<file path="src/rtl/seq_match_pkg.sv">
// Shared definitions for the serial pattern-match controller.
//   state_e      : controller state (idle, armed, done)
//   DEF_*        : default widths for the controller and its interface
//   len_legal()  : true when a requested pattern length is within 1..maxlen
package seq_match_pkg;

    localparam int unsigned DEF_MAXLEN = 8;
    localparam int unsigned DEF_LENW   = 4;
    localparam int unsigned DEF_CNTW   = 8;

    typedef enum logic [1:0] {
        StIdle  = 2'd0,
        StArmed = 2'd1,
        StDone  = 2'd2
    } state_e;

    function automatic logic len_legal(input int unsigned len, input int unsigned maxlen);
        return (len != 0) && (len <= maxlen);
    endfunction

endpackage

</file>
<file path="src/rtl/seq_match_ctrl_if.sv">
// Handshake/bus bundle for seq_match_ctrl.
//   cfg_*      : configuration load (pattern, length, overlap mode, target count)
//   arm/disarm : start / abort matching
//   bit_valid/bit_in : qualified serial stream
//   match, match_count, armed, done, cfg_err : status back from the controller
// master drives configuration and stream; slave is the controller.
interface seq_match_ctrl_if
    import seq_match_pkg::*;
#(
    parameter int unsigned MAXLEN = DEF_MAXLEN,
    parameter int unsigned LENW   = DEF_LENW,
    parameter int unsigned CNTW   = DEF_CNTW
) ();

    logic              cfg_we;
    logic [MAXLEN-1:0] cfg_pattern;
    logic [LENW-1:0]   cfg_len;
    logic              cfg_overlap;
    logic [CNTW-1:0]   cfg_target;
    logic              arm;
    logic              disarm;
    logic              bit_valid;
    logic              bit_in;
    logic              match;
    logic [CNTW-1:0]   match_count;
    logic              armed;
    logic              done;
    logic              cfg_err;

    modport master (
        output cfg_we, cfg_pattern, cfg_len, cfg_overlap, cfg_target,
        output arm, disarm, bit_valid, bit_in,
        input  match, match_count, armed, done, cfg_err
    );

    modport slave (
        input  cfg_we, cfg_pattern, cfg_len, cfg_overlap, cfg_target,
        input  arm, disarm, bit_valid, bit_in,
        output match, match_count, armed, done, cfg_err
    );

endinterface

</file>
<file path="src/rtl/seq_match_window.sv">
// Sliding bit window for the pattern matcher.
//   clk, rst : clock, asynchronous active-high reset
//   clear    : empty the window (arming)
//   shift    : accept bit_in into the window this cycle
//   flush    : together with shift, empty the window instead (non-overlap match)
//   bit_in   : incoming serial bit
//   pattern  : pattern, bit [len-1] first received
//   len      : active pattern length, 1..MAXLEN
//   hit      : window plus bit_in matches the low len pattern bits (unqualified)
module seq_match_window #(
    parameter int unsigned MAXLEN = 8,
    parameter int unsigned LENW   = 4
) (
    input  logic              clk,
    input  logic              rst,
    input  logic              clear,
    input  logic              shift,
    input  logic              flush,
    input  logic              bit_in,
    input  logic [MAXLEN-1:0] pattern,
    input  logic [LENW-1:0]   len,
    output logic              hit
);

    // Only MAXLEN-1 history bits are kept: the oldest bit of a MAXLEN-bit
    // history would shift out before it could ever be compared.
    logic [MAXLEN-2:0] hist_q;
    logic [LENW-1:0]   fill_q;
    logic [MAXLEN-1:0] window;
    logic [MAXLEN-1:0] mask;

    assign window = {hist_q, bit_in};

    always_comb begin
        mask = '0;
        for (int i = 0; i < MAXLEN; i++) begin
            mask[i] = (LENW'(i) < len);
        end
    end

    assign hit = (fill_q >= (len - LENW'(1))) && (((window ^ pattern) & mask) == '0);

    always_ff @(posedge clk or posedge rst) begin
        if (rst) begin
            hist_q <= '0;
            fill_q <= '0;
        end else if (clear) begin
            hist_q <= '0;
            fill_q <= '0;
        end else if (shift) begin
            if (flush) begin
                hist_q <= '0;
                fill_q <= '0;
            end else begin
                hist_q <= window[MAXLEN-2:0];
                if (fill_q != LENW'(MAXLEN)) begin
                    fill_q <= fill_q + LENW'(1);
                end
            end
        end
    end

endmodule

</file>
<file path="src/rtl/seq_match_ctrl.sv">
// Programmable serial pattern-match controller.
//   clk, rst : clock, asynchronous active-high reset
//   bus      : seq_match_ctrl_if.slave -- configuration load, arm/disarm,
//              serial stream in; match (combinational), match_count, armed,
//              done, cfg_err (registered) out.
// Config is accepted only while not armed; an illegal or mistimed load leaves
// the config untouched and pulses cfg_err for one cycle.
module seq_match_ctrl
    import seq_match_pkg::*;
#(
    parameter int unsigned MAXLEN = DEF_MAXLEN,
    parameter int unsigned LENW   = DEF_LENW,
    parameter int unsigned CNTW   = DEF_CNTW
) (
    input logic             clk,
    input logic             rst,
    seq_match_ctrl_if.slave bus
);

    state_e            state_q;
    logic [MAXLEN-1:0] pattern_q;
    logic [LENW-1:0]   len_q;
    logic              overlap_q;
    logic [CNTW-1:0]   target_q;
    logic [CNTW-1:0]   count_q;
    logic              armed_q;
    logic              done_q;
    logic              cfg_err_q;

    logic              hit;
    logic              match;
    logic              arm_go;
    logic              cfg_ok;
    logic              reach;
    logic [CNTW-1:0]   count_inc;

    // Disarm wins over arm; arm only acts from idle or done.
    assign arm_go    = bus.arm & ~bus.disarm & ~armed_q;
    assign cfg_ok    = ~armed_q & len_legal(32'(bus.cfg_len), MAXLEN);
    assign match     = armed_q & bus.bit_valid & hit;
    assign count_inc = (&count_q) ? count_q : count_q + CNTW'(1);
    assign reach     = (target_q != '0) && (count_inc == target_q);

    seq_match_window #(
        .MAXLEN (MAXLEN),
        .LENW   (LENW)
    ) u_window (
        .clk     (clk),
        .rst     (rst),
        .clear   (arm_go),
        .shift   (armed_q & bus.bit_valid),
        .flush   (match & ~overlap_q),
        .bit_in  (bus.bit_in),
        .pattern (pattern_q),
        .len     (len_q),
        .hit     (hit)
    );

    always_ff @(posedge clk or posedge rst) begin
        if (rst) begin
            state_q   <= StIdle;
            pattern_q <= '0;
            len_q     <= LENW'(1);
            overlap_q <= 1'b0;
            target_q  <= '0;
            count_q   <= '0;
            armed_q   <= 1'b0;
            done_q    <= 1'b0;
            cfg_err_q <= 1'b0;
        end else begin
            cfg_err_q <= 1'b0;
            if (bus.cfg_we) begin
                if (cfg_ok) begin
                    pattern_q <= bus.cfg_pattern;
                    len_q     <= bus.cfg_len;
                    overlap_q <= bus.cfg_overlap;
                    target_q  <= bus.cfg_target;
                end else begin
                    cfg_err_q <= 1'b1;
                end
            end

            unique case (state_q)
                StIdle: begin
                    if (arm_go) begin
                        state_q <= StArmed;
                        armed_q <= 1'b1;
                        count_q <= '0;
                    end
                end
                StArmed: begin
                    // A match on the disarm cycle still counts.
                    if (match) begin
                        count_q <= count_inc;
                    end
                    if (bus.disarm) begin
                        state_q <= StIdle;
                        armed_q <= 1'b0;
                    end else if (match && reach) begin
                        state_q <= StDone;
                        armed_q <= 1'b0;
                        done_q  <= 1'b1;
                    end
                end
                StDone: begin
                    if (bus.disarm) begin
                        state_q <= StIdle;
                        done_q  <= 1'b0;
                    end else if (arm_go) begin
                        state_q <= StArmed;
                        armed_q <= 1'b1;
                        done_q  <= 1'b0;
                        count_q <= '0;
                    end
                end
                default: begin
                    state_q <= StIdle;
                    armed_q <= 1'b0;
                    done_q  <= 1'b0;
                end
            endcase
        end
    end

    assign bus.match       = match;
    assign bus.match_count = count_q;
    assign bus.armed       = armed_q;
    assign bus.done        = done_q;
    assign bus.cfg_err     = cfg_err_q;

endmodule

</file>
<file path="src/flat_wrapper.sv">
// flat-port wrapper written by rule: the top's interface ports become plain ports
module seq_match_ctrl_flat import seq_match_pkg::*;
#(
    parameter int unsigned MAXLEN = DEF_MAXLEN,
    parameter int unsigned LENW   = DEF_LENW,
    parameter int unsigned CNTW   = DEF_CNTW
)
  (clk, rst, bus_cfg_we, bus_cfg_pattern, bus_cfg_len, bus_cfg_overlap, bus_cfg_target, bus_arm, bus_disarm, bus_bit_valid, bus_bit_in, bus_match, bus_match_count, bus_armed, bus_done, bus_cfg_err);
  seq_match_ctrl_if #(.MAXLEN(MAXLEN), .LENW(LENW), .CNTW(CNTW)) bus_i ();
  input logic clk;
  input logic rst;
  input wire logic [$bits(bus_i.cfg_we)-1:0] bus_cfg_we;
  input wire logic [$bits(bus_i.cfg_pattern)-1:0] bus_cfg_pattern;
  input wire logic [$bits(bus_i.cfg_len)-1:0] bus_cfg_len;
  input wire logic [$bits(bus_i.cfg_overlap)-1:0] bus_cfg_overlap;
  input wire logic [$bits(bus_i.cfg_target)-1:0] bus_cfg_target;
  input wire logic [$bits(bus_i.arm)-1:0] bus_arm;
  input wire logic [$bits(bus_i.disarm)-1:0] bus_disarm;
  input wire logic [$bits(bus_i.bit_valid)-1:0] bus_bit_valid;
  input wire logic [$bits(bus_i.bit_in)-1:0] bus_bit_in;
  output wire logic [$bits(bus_i.match)-1:0] bus_match;
  output wire logic [$bits(bus_i.match_count)-1:0] bus_match_count;
  output wire logic [$bits(bus_i.armed)-1:0] bus_armed;
  output wire logic [$bits(bus_i.done)-1:0] bus_done;
  output wire logic [$bits(bus_i.cfg_err)-1:0] bus_cfg_err;
  assign bus_i.cfg_we = bus_cfg_we;
  assign bus_i.cfg_pattern = bus_cfg_pattern;
  assign bus_i.cfg_len = bus_cfg_len;
  assign bus_i.cfg_overlap = bus_cfg_overlap;
  assign bus_i.cfg_target = bus_cfg_target;
  assign bus_i.arm = bus_arm;
  assign bus_i.disarm = bus_disarm;
  assign bus_i.bit_valid = bus_bit_valid;
  assign bus_i.bit_in = bus_bit_in;
  assign bus_match = bus_i.match;
  assign bus_match_count = bus_i.match_count;
  assign bus_armed = bus_i.armed;
  assign bus_done = bus_i.done;
  assign bus_cfg_err = bus_i.cfg_err;
  seq_match_ctrl #(.MAXLEN(MAXLEN), .LENW(LENW), .CNTW(CNTW)) u_core (.clk(clk), .rst(rst), .bus(bus_i));
endmodule
</file>
<file path="config.mk">
export PLATFORM = asap7
export DESIGN_NAME = seq_match_ctrl_flat
export DESIGN_NICKNAME = d
export VERILOG_FILES = /design/src/rtl/seq_match_pkg.sv /design/src/rtl/seq_match_ctrl_if.sv /design/src/rtl/seq_match_window.sv /design/src/rtl/seq_match_ctrl.sv /design/src/flat_wrapper.sv
export SDC_FILE = /design/constraint.sdc
export NUM_CORES = 1
export LEC_CHECK = 0
export BUFFER_PORTS_ARGS = -buffer_cell BUFx2_ASAP7_75t_R
export CORE_AREA = 1 1 12.1 12.3
export CORNER = BC
export CTS_BUF_LIST = BUFx4_ASAP7_75t_R
export CTS_CLUSTER_DIAMETER = 8
export DETAILED_ROUTE_END_ITERATION = 8
export DIE_AREA = 0 0 13.1 13.3
export PLACE_DENSITY = 0.62
export SLEW_MARGIN = 30
export SYNTH_ARGS = -nofsm -noshare
export SYNTH_HDL_FRONTEND = slang
export SYNTH_HIERARCHICAL = 1
export SYNTH_MINIMUM_KEEP_SIZE = 0
export SYNTH_SLANG_ARGS = --single-unit
</file>
<file path="constraint.sdc">
# times in ps, capacitances in fF
create_clock -name clk -period 370 [get_ports clk]
set_input_delay 37 -clock clk [delete_from_list [all_inputs] [get_ports clk]]
set_output_delay 37 -clock clk [all_outputs]
set_load 0.5 [all_outputs]
</file>
Yosys cells after proc, flatten, opt, wreduce, memory -nomap -nowiden
Cells that the tools add are included.
{ "classes": {"addsub": 3, "magnitude_cmp": 10, "eq_ne": 10, "n_mux": 29, "bitwise": 12, "reduce_logical": 17} }
{ "op_table": {"columns": ["op", "count"], "rows": [
  ["two-way mux 8 bit", 4],
  ["case mux 8 bit (3 select lines)", 1],
  ["two-way mux 7 bit", 3],
  ["less-than comparator 3 x 4 -> 1 bit (first input constant)", 4],
  ["two-way mux 4 bit", 4],
  ["two-way mux 1 bit", 10],
  ["adder 8 x 1 -> 8 bit (second input constant)", 1],
  ["AND 8 bit", 1],
  ["equality test 8 bit", 1],
  ["zero test 8 bit", 1],
  ["less-than comparator 1 x 4 -> 1 bit (first input constant)", 2],
  ["less-than comparator 2 x 4 -> 1 bit (first input constant)", 2],
  ["two-way mux 2 bit", 4],
  ["AND reduction 8 bit", 1],
  ["nonzero test 8 bit", 1],
  ["XOR 8 bit", 1],
  ["AND 1 bit", 6],
  ["!= test 3 x 2 -> 1 bit (second input constant)", 2],
  ["case mux 1 bit (3 select lines)", 2],
  ["case mux 2 bit (3 select lines)", 1],
  ["AND reduction 2 bit", 3],
  ["nonzero test 3 bit", 2],
  ["adder 4 x 1 -> 4 bit (second input constant)", 1],
  ["greater-or-equal comparator 4 bit", 1],
  ["14 further kinds", 22]
]} }
{ "word_totals": {"ff_bits": 45, "input_bits": 28, "word_cells": 92} }

Depth between registers and ports, before layout
Gate-level depths: netlist of run 1.
{ "logic_depth": {"ltp_word": 9, "mapped_depth": 13} }

Modules after synthesis
The synthesis of run 1 kept the hierarchy.
{ "modules_own_cells": {"columns": ["mod", "instances", "cells_each", "area_each_um2", "seq_area_each_um2"], "rows": [
  ["seq_match_ctrl", 1, 209, 28.723, 12.889],
  ["seq_match_window", 1, 88, 13.078, 4.170]
]} }

Worst setup path before layout of run 1
No wires, ideal clock.
{ "synth_timing": {"path_kind": "register to register", "startpoint": "register u_core.len_q[1]", "endpoint": "register u_core.u_window.fill_q[0]", "t_arrival_ps": 268.4, "required_ps": 354.8, "setup_slack_ps": 86.4, "stages_incl_launch_ff": 14, "period_less_slack_ps": 283.6, "cell_sequence": "DFFASRHQNx1 -> INVx1 -> BUFx6f -> OR3x2 -> XNOR2x1 -> OA31x2 -> OA31x2 -> NAND3x1 -> INVx1 -> AND2x2 -> NOR2x1 -> NAND2x1 -> OR3x1 -> OAI21x1"} }
{ "synth_between": {"elab_chain_len": 9, "elab_cells_between_ends": 20} }
{ "synth_rtl": {"columns": ["item", "line_no", "text"], "rows": [
  ["start: declaration", "seq_match_ctrl.sv:22", "logic [LENW-1:0] len_q;"],
  ["start signal: assignment", "seq_match_ctrl.sv:75", "len_q <= bus.cfg_len;"],
  ["branches (longest 3 deep; another with subtractor 4 x 1 -> 4 bit)", null, null],
  ["logical AND 1 bit *", "seq_match_window.sv:41", "assign hit = (fill_q >= (len - LENW'(1))) && (((window ^ pattern) & mask) == '0);"],
  ["named net u_core.hit", "seq_match_ctrl.sv:30", "logic hit;"],
  ["AND 1 bit *", "seq_match_ctrl.sv:40", "assign match = armed_q & bus.bit_valid & hit;"],
  ["named net bus_match", "flat_wrapper.sv:21", "output wire logic [$bits(bus_i.match)-1:0] bus_match;"],
  ["AND 1 bit *", "seq_match_ctrl.sv:52", ".flush (match & ~overlap_q),"],
  ["two-way mux 4 bit", "seq_match_window.sv:51", "if (flush) begin"],
  ["two-way mux 4 bit", "seq_match_window.sv:50", "end else if (shift) begin"],
  ["two-way mux 4 bit", "seq_match_window.sv:47", "end else if (clear) begin"],
  ["end signal: assignment", "seq_match_window.sv:57", "fill_q <= fill_q + LENW'(1);"],
  ["end: declaration", "seq_match_window.sv:28", "logic [LENW-1:0] fill_q;"]
]} }
Mark *: on every way through the listed nets, which the timed path passes. The select of a mux whose other input is x is not followed.
A chain may end at the register's enable or synchronous reset.

Worst setup path after layout of run 1
{ "layout_timing": {"startpoint": "register u_core.len_q[0]", "endpoint": "register u_core.u_window.fill_q[0]"} }
{ "layout_between": {"elab_chain_len": 9, "elab_cells_between_ends": 20} }
{ "layout_rtl": {"columns": ["item", "line_no"], "rows": [
  ["branches (longest 3 deep; another with subtractor 4 x 1 -> 4 bit)", null],
  ["logical AND 1 bit *", "seq_match_window.sv:41"],
  ["named net u_core.hit", "seq_match_ctrl.sv:30"],
  ["AND 1 bit *", "seq_match_ctrl.sv:40"],
  ["AND 1 bit *", "seq_match_ctrl.sv:52"],
  ["two-way mux 4 bit", "seq_match_window.sv:51"],
  ["two-way mux 4 bit", "seq_match_window.sv:50"],
  ["two-way mux 4 bit", "seq_match_window.sv:47"]
]} }
Marked as above.

==> results.py, run 1 <==
metrics = {
    "run_status": {
        "status": "complete, no violations",
    },
    "cts": {
        "clock-sinks": 45,
        "clk_latency_ps": 43,
        "htree_levels": 2,
        "cts_tree": "built",
        "post-cts-setup-buffers": 0,
        "clk_pin_slew_worst_paths_ps": 19,
        "cts_resized": 0,
        "cts_buffers": 5,
        "postCtsHoldBufs": 0,
        "clock-root-buffer": "BUFx4",
        "cts.path.max_buffers": 2,
    },
    "detailed_routing": {
        "drc": 0,
        "wl_per_cell_um": 1.73,
        "ant_nets": 0,
        "drt-pass1-iter-count": 2,
        "drt_iter0_drc": 56,
        "vias": 2814,
        "wl_um": 785,
        "vias_per_cell": 6.20,
    },
    "final_layout": {
        "final_area_sq_um": 48.2,
        "most-common-layout-cells": "DFFASRHQNx1, TIEHIx1, INVx1",
        "nets": 400,
        "antenna_cells": 0,
        "syn2layout_area_growth_pct": 15.2,
        "layout.cells.non_filler": 454,
        "drive_gt1_frac": 0.325,
    },
    "critical_path": {
        "worstPathArrival_ps": 338,
        "crit_required_ps": 399,
        "critPathSlowestCell": "DFFASRHQNx1",
        "start_kind": "register",
        "critPathTopFamily": "simple AND/OR/NAND/NOR gates",
        "path_class": "reg2reg",
        "cp_max_fo": 8,
        "path_buf_inv": 2,
        "endpoint_kind": "register",
        "crit_chain": "INVx1, OR3x2, XNOR2x1, OA31x2, OA31x2, NAND3x1, INVx1, AND2x2, NOR2x1, NAND2x1, OR3x1, OAI21x1",
        "slowest_delay_ps": 47,
    },
    "die": {
        "initial_utilization": 0.341,
        "core_sq_um": 123,
        "die_area_sq_um": 174,
        "die_w_um": 13.1,
        "dieHeight_um": 13.3,
        "num_rows": 41,
        "num_io_pins": 40,
    },
    "grt": {
        "track_usage": 0.0571,
        "grt_overflow_total": 0,
        "grt_pass1_vias": 2657,
        "grt_pass1_wl_mm": 1.26,
        "grt_start_max_net_pins": 43,
    },
    "synth": {
        "synth_xor_area_frac": 0.0541,
        "synthesis.yosys.warnings": 34,
        "synth_fa_ha_area_frac": 0,
        "yosys.area_share.simple": 0.246,
        "synth_compound_area_frac": 0.209,
        "syn_inst": 297,
        "avgSynthCellArea_sq_um": 0.141,
        "syn_area_sq_um": 41.8,
        "synth_seq_area_share": 0.408,
        "ys_types": 38,
        "synth_top_area_frac": 0.408,
        "yosys-top-cells-area": "DFFASRHQNx1, OA21x2, NAND2x1",
        "synth_comb_area_leader": "simple AND/OR/NAND/NOR gates",
        "ys_ff_latch": 45,
        "yosysTopAreaCell": "DFFASRHQNx1",
    },
    "sta": {
        "setup_violations": 0,
        "period_share": 0.835,
        "hold_viol": 0,
        "rsz0062_at_grt": "no",
        "tightest_slew_ps": 120,
        "final_max_slew_viol_count": 0,
        "timing.fmax_mhz": 3240,
        "finClkSkew_ps": 2.77,
        "min_period_ps": 309,
        "relSlewSlack": 0.625,
        "fin_tns_setup_ps": 0,
    },
    "placement": {
        "hpwl_um": 603,
        "dp_cells": 447,
        "gp_congestion": 0.499,
        "port-buffer-count": 39,
        "place_area_sq_um": 47.5,
    },
    "pwr": {
        "powerDensity_nw_per_um2": 14400,
        "leakagePower_uw": 0.0242,
        "vdd_drop_max_mv": 4.06,
    },
    "job": {
        "drv_cap": 0,
    },
    "worst_hold_path": {
        "worstHoldPathType": "in2reg",
    },
}
-- path summary, 6_finish.rpt --
path | to | from | cells after the start | slack [ps]
max in group asynchronous | u_core/pattern_q[3]$_DFFE_PP0P_ | rst | 3 | 283
min in group asynchronous | u_core/u_window/hist_q[6]$_DFFE_PP0P_ | rst | 2 | 7
setup / recovery | u_core/u_window/fill_q[0]$_DFFE_PP0P_ | u_core/len_q[0]$_DFFE_PP1P_ | 12 | 61
hold / removal | u_core/bus.cfg_err$_DFF_PP0_ | bus_cfg_we | 3 | 4
hold reg to reg | u_core/u_window/hist_q[6]$_DFFE_PP0P_ | u_core/u_window/hist_q[6]$_DFFE_PP0P_ | 1 | 42
setup reg to reg | u_core/u_window/fill_q[0]$_DFFE_PP0P_ | u_core/len_q[0]$_DFFE_PP1P_ | 12 | 61
-- cell usage after synthesis --
| cell | n |
|---|---|
| AND2x2 | 7 |
| AND3x1 | 13 |
| AND4x1 | 2 |
| AND5x1 | 2 |
| AO211x2 | 1 |
| AO21x1 | 11 |
| AO21x2 | 2 |
| AO222x2 | 2 |
| AO22x1 | 2 |
| AO31x2 | 1 |
| AO32x1 | 1 |
| AOI211x1 | 1 |
| AOI21x1 | 5 |
| BUFx2 | 7 |
| BUFx3 | 4 |
| BUFx6f | 5 |
| DFFASRHQNx1 | 45 |
| INVx1 | 41 |
| NAND2x1 | 27 |
| NAND3x1 | 2 |
| NOR2x1 | 9 |
| NOR3x1 | 7 |
| OA211x2 | 3 |
| OA21x2 | 27 |
| OA31x2 | 2 |
| OAI21x1 | 9 |
| OAI22x1 | 7 |
| OR2x2 | 10 |
| OR3x1 | 11 |
| OR3x2 | 2 |
| OR3x4 | 1 |
| OR4x1 | 5 |
| OR4x2 | 2 |
| OR5x1 | 5 |
| TIEHIx1 | 2 |
| XNOR2x1 | 1 |
| XNOR2x2 | 10 |
| XOR2x2 | 3 |
-- flip-flops by register name, summed over array words and instances (netlist names) --
name                    count
u_core/pattern_q            8
u_core/bus.match_count      8
u_core/bus.armed            1
u_core/overlap_q            1
u_core/bus.done             1
u_core/u_window/hist_q      7
u_core/len_q                4
u_core/state_q              2
u_core/u_window/fill_q      4
u_core/target_q             8
u_core/bus.cfg_err          1
-- worst min-delay path, stage by stage --
cell,delay (ps)
BUFx2,12
INVx1,6
AOI21x1,6
-- stage by stage --
step / util / worst slack (ps) / total power (uW) / hold slack (ps)
6_report: 0.393 / 60.9 / 694 / 4.38
5_1_grt: 0.393 / 51.7 / 720 / 2.08
4_1_cts: 0.393 / 62.2 / 698 / 3.54
3_5_place_dp: 0.388 / 66.5 / 600 / 41.6
3_3_place_gp: 0.388 / 69.6 / 597 / 41.8
2_1_floorplan: - / 86.4 / 586 / 36.0
-- power by group --
part / internal [uW] / switching (uW) / total (uW)
combinational: 164 / 123 / 287
sequential: 237 / 71.2 / 308
clock: 39.9 / 59.2 / 99.1
-- metal layers --
| layer | vias up | track usage | routed length [um] |
|---|---|---|---|
| M1 | 1108 | - | - |
| M2 | 1565 | 0.125 | 305 |
| M3 | 104 | 0.114 | 397 |
| M4 | 37 | 0.0210 | 47 |
| M5 | 0 | 0.0208 | 34 |
| M6 | 0 | 0 | 0 |
| M7 | - | 0 | 0 |
-- layout make-up --
cell class	instances	area, sq um
Tap cell	82	2.39
Clock buffer	6	0.612
Inverter	41	1.79
Fill cell	661	74.4
Tie cell	45	1.97
Multi-Input combinational cell	193	21.3
Sequential cell	45	17.1
Clock inverter	1	0.0583
Timing Repair Buffer	41	3.02
-- cells by family (layout without fill, tap and decap cells) --
kind of cell | Yosys count | in the layout
AO/OA/AOI/OAI | 74 | 74
other | 2 | 45
XOR/XNOR | 14 | 14
flip-flops | 45 | 45
AND/OR/NAND/NOR | 105 | 105
buffers and inverters | 57 | 89
Power figures use the tool's default switching activity.
==> inputs of run 2 (changes only) <==
--- a/config.mk
+++ b/config.mk
@@ -12,7 +12,7 @@
 export CTS_CLUSTER_DIAMETER = 8
 export DETAILED_ROUTE_END_ITERATION = 8
 export DIE_AREA = 0 0 13.1 13.3
-export PLACE_DENSITY = 0.62
+export PLACE_DENSITY = 0.63
 export SLEW_MARGIN = 30
 export SYNTH_ARGS = -nofsm -noshare
 export SYNTH_HDL_FRONTEND = slang
==> constraint.sdc (replaced) <==
# times in ps, capacitances in fF
create_clock -name clk -period 270 [get_ports clk]
set_input_delay 27 -clock clk [delete_from_list [all_inputs] [get_ports clk]]
set_output_delay 27 -clock clk [all_outputs]
set_load 0.5 [all_outputs]
==> run 2 against run 1 <==
Net effect: cell count up 11%; the flow now finishes with violations (setup timing); largest power group is now combinational logic; final area up 9.6%; die area unchanged; utilization up 3.8 points; global-route usage up 0.23 points.
==> results.py, run 2 (synthesized netlist as in run 1, its figures left out) <==
metrics = {
    "run_status": {
        "status": "finished with violations",
        "violations": "setup timing",
    },
    "critical_path": {
        "rrSetupSlack_ps": -4,
        "crit_chain": "INVx2, OR3x2, XNOR2x1, OA31x2, OA31x2, NAND3x1, INVx1, AND2x2, NOR2x2, AND5x2, OR3x1, AO21x1",
        "r2r_start": "u_core/len_q[0]$_DFFE_PP1P_",
        "cp_max_fo": 8,
        "cpMostUsedCell": "OA31x2",
        "path_buf_inv": 2,
        "endpoint": "u_core/u_window/fill_q[1]$_DFFE_PP0P_",
        "startpoint": "u_core/len_q[0]$_DFFE_PP1P_",
        "r2r-end": "u_core/u_window/fill_q[1]$_DFFE_PP0P_",
        "endpoint_kind": "register",
        "critPathSlowestCell": "DFFASRHQNx1",
        "slowest_delay_ps": 47,
        "start_kind": "register",
        "reg2regPathDepth": 12,
        "worstPathArrival_ps": 304,
        "cp.depth": 12,
        "critPathTopFamily": "simple AND/OR/NAND/NOR gates",
        "path_class": "reg2reg",
        "crit_required_ps": 300,
    },
    "cts": {
        "cts_buffers": 5,
        "htree_levels": 2,
        "clock-sinks": 45,
        "cts.path.max_buffers": 2,
        "cts_tree": "built",
        "clk_pin_slew_worst_paths_ps": 20,
        "clk_latency_ps": 43,
        "clock-root-buffer": "BUFx4",
    },
    "die": {
        "initial_utilization": 0.341,
        "dieHeight_um": 13.3,
        "num_rows": 41,
        "die_area_sq_um": 174,
        "num_io_pins": 40,
        "core_sq_um": 123,
        "die_w_um": 13.1,
    },
    "pwr": {
        "powerDensity_nw_per_um2": 19400,
        "internal_power_uw": 659,
        "power_frac_seq": 0.394,
        "clkPwrFrac": 0.134,
        "pwr-share-comb": 0.473,
        "vdd_drop_max_mv": 7.26,
        "p_sw_uw": 367,
        "p_sw_frac": 0.358,
        "leakagePower_uw": 0.0285,
    },
    "detailed_routing": {
        "drc": 0,
        "vias": 3035,
        "wl_per_cell_um": 1.59,
        "vias_per_cell": 6.01,
        "wl_um": 803,
        "drt-pass1-iter-count": 2,
        "ant_nets": 0,
        "drt_iter0_drc": 79,
    },
    "placement": {
        "dp_cells": 471,
        "port-buffer-count": 39,
        "dp_slack_ps": -12.7,
        "hpwl_um": 627,
        "gp_congestion": 0.543,
    },
    "final_layout": {
        "final_common_cell": "BUFx2",
        "nets": 450,
        "antenna_cells": 0,
        "drive_gt1_frac": 0.423,
        "syn2layout_area_growth_pct": 26.3,
        "layout.cells.non_filler": 505,
        "most-common-layout-cells": "BUFx2, DFFASRHQNx1, TIEHIx1",
        "fillCellCount": 658,
    },
    "sta": {
        "rsz0062_at_grt": "yes",
        "hold_viol": 0,
        "fin_tns_setup_ps": -12.5,
        "timing.fmax_mhz": 3650,
        "period_share": 1.01,
        "whs_ps": 0.777,
        "relSlewSlack": 0.738,
        "layout_setup_ws_ps": -4.00,
        "final_max_slew_viol_count": 0,
        "finClkSkew_ps": 3.13,
        "min_period_ps": 274,
        "tightest_slew_ps": 83.9,
        "setup_violations": 4,
    },
    "job": {
        "drv_cap": 0,
    },
    "grt": {
        "grt_overflow_total": 0,
        "grt_start_max_net_pins": 35,
        "grt_pass1_wl_mm": 1.37,
        "track_usage": 0.0594,
        "grt_pass1_vias": 2947,
    },
    "worst_hold_path": {
        "worstHoldPathType": "in2reg",
    },
}
==> run 2: cell count changes in the layout (fill, tap and decap cells not counted), moves of 3 or more <==
cell	delta
BUFx2	+22
INVx1	-4
BUFx6f	+3
INVx2	+6
BUFx3	+24
==> run 2: cell type report <==
cell class	instances	area [sq um]	share of cell area
Tap cell	82	2.39	0.0453
Timing Repair inverter	1	0.0583	0.00110
Clock buffer	6	0.612	0.0116
Inverter	41	1.85	0.0351
Tie cell	45	1.97	0.0373
Multi-Input combinational cell	193	21.6	0.409
Sequential cell	45	17.1	0.323
Timing Repair Buffer	90	7.16	0.136
Clock inverter	2	0.117	0.00221
==> run 2: layer usage <==
| layer | up-vias | wire length [um] | track usage |
|---|---|---|---|
| M2 | 1666 | 352 | 0.148 |
| M5 | 0 | 24 | 0.0175 |
| M7 | - | 0 | 0 |
| M1 | 1209 | - | - |
| M4 | 24 | 50 | 0.0159 |
| M6 | 0 | 0 | 0 |
| M3 | 136 | 376 | 0.112 |
==> run 2: how the worst min path moves through the flow <==
stage                                               start                                     to  slack, ps  depth (start not counted)
floorplan                                      bus_cfg_we           u_core/bus.cfg_err$_DFF_PP0_         26                          2
global placement    u_core/u_window/hist_q[6]$_DFFE_PP0P_  u_core/u_window/hist_q[6]$_DFFE_PP0P_         41                          1
detailed placement  u_core/u_window/hist_q[6]$_DFFE_PP0P_  u_core/u_window/hist_q[6]$_DFFE_PP0P_         41                          1
CTS                                            bus_bit_in  u_core/u_window/hist_q[0]$_DFFE_PP0P_        0.6                          2
global route                                   bus_bit_in  u_core/u_window/hist_q[0]$_DFFE_PP0P_        0.2                          2
finish                                         bus_bit_in  u_core/u_window/hist_q[0]$_DFFE_PP0P_        0.8                          2
==> run 2: metrics by stage <==
stage	util	power [uW]	area, sq um
6_report	0.431	1030	52.8
5_1_grt	0.431	1070	52.8
4_1_cts	0.430	1030	52.7
3_5_place_dp	0.409	875	50.1
3_3_place_gp	0.409	871	50.1
2_1_floorplan	-	806	44.0
==> run 2: power by group through the flow <==
stage	logic (uW)	clock network [uW]	registers, uW
floorplan	409	0	397
global placement	465	0	406
detailed placement	469	0	406
CTS	482	140	405
global route	508	148	410
finish	485	137	404
==> run 2: worst reg2reg max path, stage delays in order (launching register included) <==
cell and delay, ps:
DFFASRHQNx1 47, INVx2 16, OR3x2 33, XNOR2x1 17, OA31x2 20, OA31x2 18, NAND3x1 15, INVx1 11
AND2x2 18, NOR2x2 13, AND5x2 27, OR3x1 12, AO21x1 12
==> run 2: what timing repair did <==
action                     4_1_cts  5_1_grt
hold buffers                    23        0
gates resized for setup          6        0
setup endpoints to repair       19       17
setup buffers                    1        1
pin swaps                        7        6
hold endpoints to repair        33        0
gates cloned                     1        0
==> inputs of run 3 (changes only) <==
--- a/config.mk
+++ b/config.mk
@@ -6,13 +6,13 @@
 export NUM_CORES = 1
 export LEC_CHECK = 0
 export BUFFER_PORTS_ARGS = -buffer_cell BUFx2_ASAP7_75t_R
-export CORE_AREA = 1 1 12.1 12.3
+export CORE_AREA = 1 1 14.1 14.3
 export CORNER = BC
 export CTS_BUF_LIST = BUFx4_ASAP7_75t_R
 export CTS_CLUSTER_DIAMETER = 8
 export DETAILED_ROUTE_END_ITERATION = 8
-export DIE_AREA = 0 0 13.1 13.3
-export PLACE_DENSITY = 0.63
+export DIE_AREA = 0 0 15.1 15.3
+export PLACE_DENSITY = 0.5
 export SLEW_MARGIN = 30
 export SYNTH_ARGS = -nofsm -noshare
 export SYNTH_HDL_FRONTEND = slang
==> constraint.sdc (replaced) <==
# times in ps, capacitances in fF
create_clock -name clk -period 295 [get_ports clk]
set_input_delay 29.5 -clock clk [delete_from_list [all_inputs] [get_ports clk]]
set_output_delay 29.5 -clock clk [all_outputs]
set_load 0.5 [all_outputs]
==> run 3 against run 2 <==
Net effect: the flow now finishes without violations; sequential share of layout area grew 1.0 points; non-clock buffer count decreased by 18; register-to-register slack better by 16 ps; cell count is 0.99% lower; utilization shrank 13 points; sequential power down 6.7%; fmax decreased by 3.3%; critical path type unchanged.
==> results.py, run 3 (synthesized netlist as in run 1, its figures left out) <==
metrics = {
    "die": {
        "num_rows": 48,
        "core_sq_um": 169,
        "die_area_sq_um": 231,
        "num_io_pins": 40,
        "die_w_um": 15.1,
        "initial_utilization": 0.247,
        "dieHeight_um": 15.3,
    },
    "critical_path": {
        "cp_max_fo": 9,
        "critPathSlowestCell": "DFFASRHQNx1",
        "path_buf_inv": 2,
        "path_class": "reg2reg",
        "cpMostUsedCell": "OA31x2",
        "slowest_delay_ps": 49,
        "endpoint_kind": "register",
        "cp.depth": 12,
        "start_kind": "register",
        "crit_required_ps": 325,
        "crit_chain": "INVx2, OR3x2, XNOR2x1, OA31x2, OA31x2, NAND3x1, INVx1, AND2x2, NOR2x2, AND5x1, OR3x1, AO21x1",
        "reg2regPathDepth": 12,
        "critPathTopFamily": "simple AND/OR/NAND/NOR gates",
        "worstPathArrival_ps": 313,
    },
    "pwr": {
        "powerDensity_nw_per_um2": 17700,
        "vdd_drop_max_mv": 3.07,
        "leakagePower_uw": 0.0262,
    },
    "cts": {
        "clk_latency_ps": 45,
        "cts.path.max_buffers": 2,
        "clk_pin_slew_worst_paths_ps": 23,
        "clock-sinks": 45,
        "clock-root-buffer": "BUFx4",
        "htree_levels": 2,
        "cts_tree": "built",
        "cts_buffers": 5,
    },
    "detailed_routing": {
        "drt_iter0_drc": 99,
        "drc": 0,
        "route.m4.wl_um": 49,
        "wl_per_cell_um": 1.73,
        "ant_nets": 0,
        "wl_um": 865,
        "m3_length_um": 444,
        "wirelength_m2_um": 347,
        "drt-pass1-iter-count": 3,
        "vias": 3063,
        "vias_per_cell": 6.13,
    },
    "grt": {
        "track_usage": 0.0478,
        "grt_overflow_total": 0,
        "grt_start_max_net_pins": 43,
        "grt_pass1_vias": 3015,
        "grt_pass1_wl_mm": 1.42,
    },
    "placement": {
        "hpwl_um": 674,
        "gp_congestion": 0.559,
        "place_area_sq_um": 48.5,
        "port-buffer-count": 39,
    },
    "run_status": {
        "status": "complete, no violations",
    },
    "sta": {
        "min_period_ps": 283,
        "setup_violations": 0,
        "period_share": 0.960,
        "finClkSkew_ps": 3.96,
        "rsz0062_at_grt": "no",
        "final_max_slew_viol_count": 0,
        "fin_tns_setup_ps": 0,
        "relSlewSlack": 0.639,
        "timing.fmax_mhz": 3530,
        "hold_viol": 0,
        "tightest_slew_ps": 116,
    },
    "final_layout": {
        "final_area_sq_um": 51.2,
        "syn2layout_area_growth_pct": 22.4,
        "antenna_cells": 0,
        "most-common-layout-cells": "BUFx2, DFFASRHQNx1, TIEHIx1",
        "fillCellCount": 818,
        "final_common_cell": "BUFx2",
        "nets": 431,
        "drive_gt1_frac": 0.391,
    },
    "worst_hold_path": {
        "worstHoldPathType": "in2reg",
        "whs_path_depth": 4,
    },
    "job": {
        "drv_cap": 0,
    },
}
==> run 3: cell types whose count changed in the layout (fill, tap and decap cells not counted) <==
cell / delta
AND5x1: +1
AND5x2: -1
BUFx2: +2
BUFx3: -17
BUFx4: -1
BUFx6f: -3
INVx2: -2
INVx5: +2
NAND2x1: +1
NAND2x2: -1
==> run 3: final cells by class <==
| cell class | instances | area, sq um | share of cell area |
|---|---|---|---|
| inverters | 41 | 1.85 | 0.0362 |
| repair buffers | 72 | 5.38 | 0.105 |
| clock inverters | 3 | 0.262 | 0.00513 |
| multi-input cells | 193 | 21.3 | 0.417 |
| tie cells | 45 | 1.97 | 0.0385 |
| flip-flops and latches | 45 | 17.1 | 0.333 |
| clock buffers | 5 | 0.510 | 0.00997 |
| well taps | 96 | 2.80 | 0.0547 |
==> run 3: worst register-to-register path: cells and delay by family (launching register included) <==
| kind | cells | stage delay [ps] |
|---|---|---|
| AOI/OAI and AO/OA | 3 | 51 |
| xor gates and xnor gates | 1 | 17 |
| buffers and inverters | 2 | 27 |
| DFF | 1 | 49 |
| and+or+nand+nor | 6 | 125 |
==> run 3: routing by layer <==
layer  global-route usage  vias to the layer above  part of all wire
M3                  0.102                      118              0.51
M5                 0.0119                        0             0.028
M2                  0.102                     1745              0.40
M1                      -                     1171                 -
M6                      0                        0                 0
M7                      0                        -                 0
M4                 0.0142                       29             0.057
==> run 3: worst paths after layout <==
check | slack, ps | to | from
max | 12 | u_core/u_window/fill_q[1]$_DFFE_PP0P_ | u_core/len_q[2]$_DFFE_PP0P_
min | 6 | u_core/bus.cfg_err$_DFF_PP0_ | bus_cfg_we
max reg2reg | 12 | u_core/u_window/fill_q[1]$_DFFE_PP0P_ | u_core/len_q[2]$_DFFE_PP0P_
min reg2reg | 41 | u_core/u_window/hist_q[6]$_DFFE_PP0P_ | u_core/u_window/hist_q[6]$_DFFE_PP0P_
max in group asynchronous | 208 | u_core/target_q[4]$_DFFE_PP0P_ | rst
min in group asynchronous | 9 | u_core/u_window/hist_q[0]$_DFFE_PP0P_ | rst
==> run 3: power breakdown <==
group | total [uW] | switching [uW] | leakage [uW] | internal (uW)
Combinational | 394 | 173 | 0.0204 | 221
Clock | 133 | 85.6 | 0.000576 | 47.8
Sequential | 377 | 79.9 | 0.00528 | 297
==> run 3: metrics by stage <==
stage	hold slack (ps)	std cells	setup slack, ps	total power (uW)	util
6_report	6.44	500	11.8	904	0.302
5_1_grt	5.67	500	1.68	940	0.302
4_1_cts	5.48	500	1.74	909	0.302
3_5_place_dp	41.4	468	2.32	769	0.287
3_3_place_gp	41.0	468	7.40	765	0.287
2_1_floorplan	28.5	340	11.4	735	-
==> run 3: what timing repair did <==
action | in CTS | in global routing
setup buffers | 0 | 0
hold buffers | 24 | 0
endpoints found under the hold margin | 34 | 0
endpoints found under the setup margin | 1 | 2
resized for setup | 3 | 2
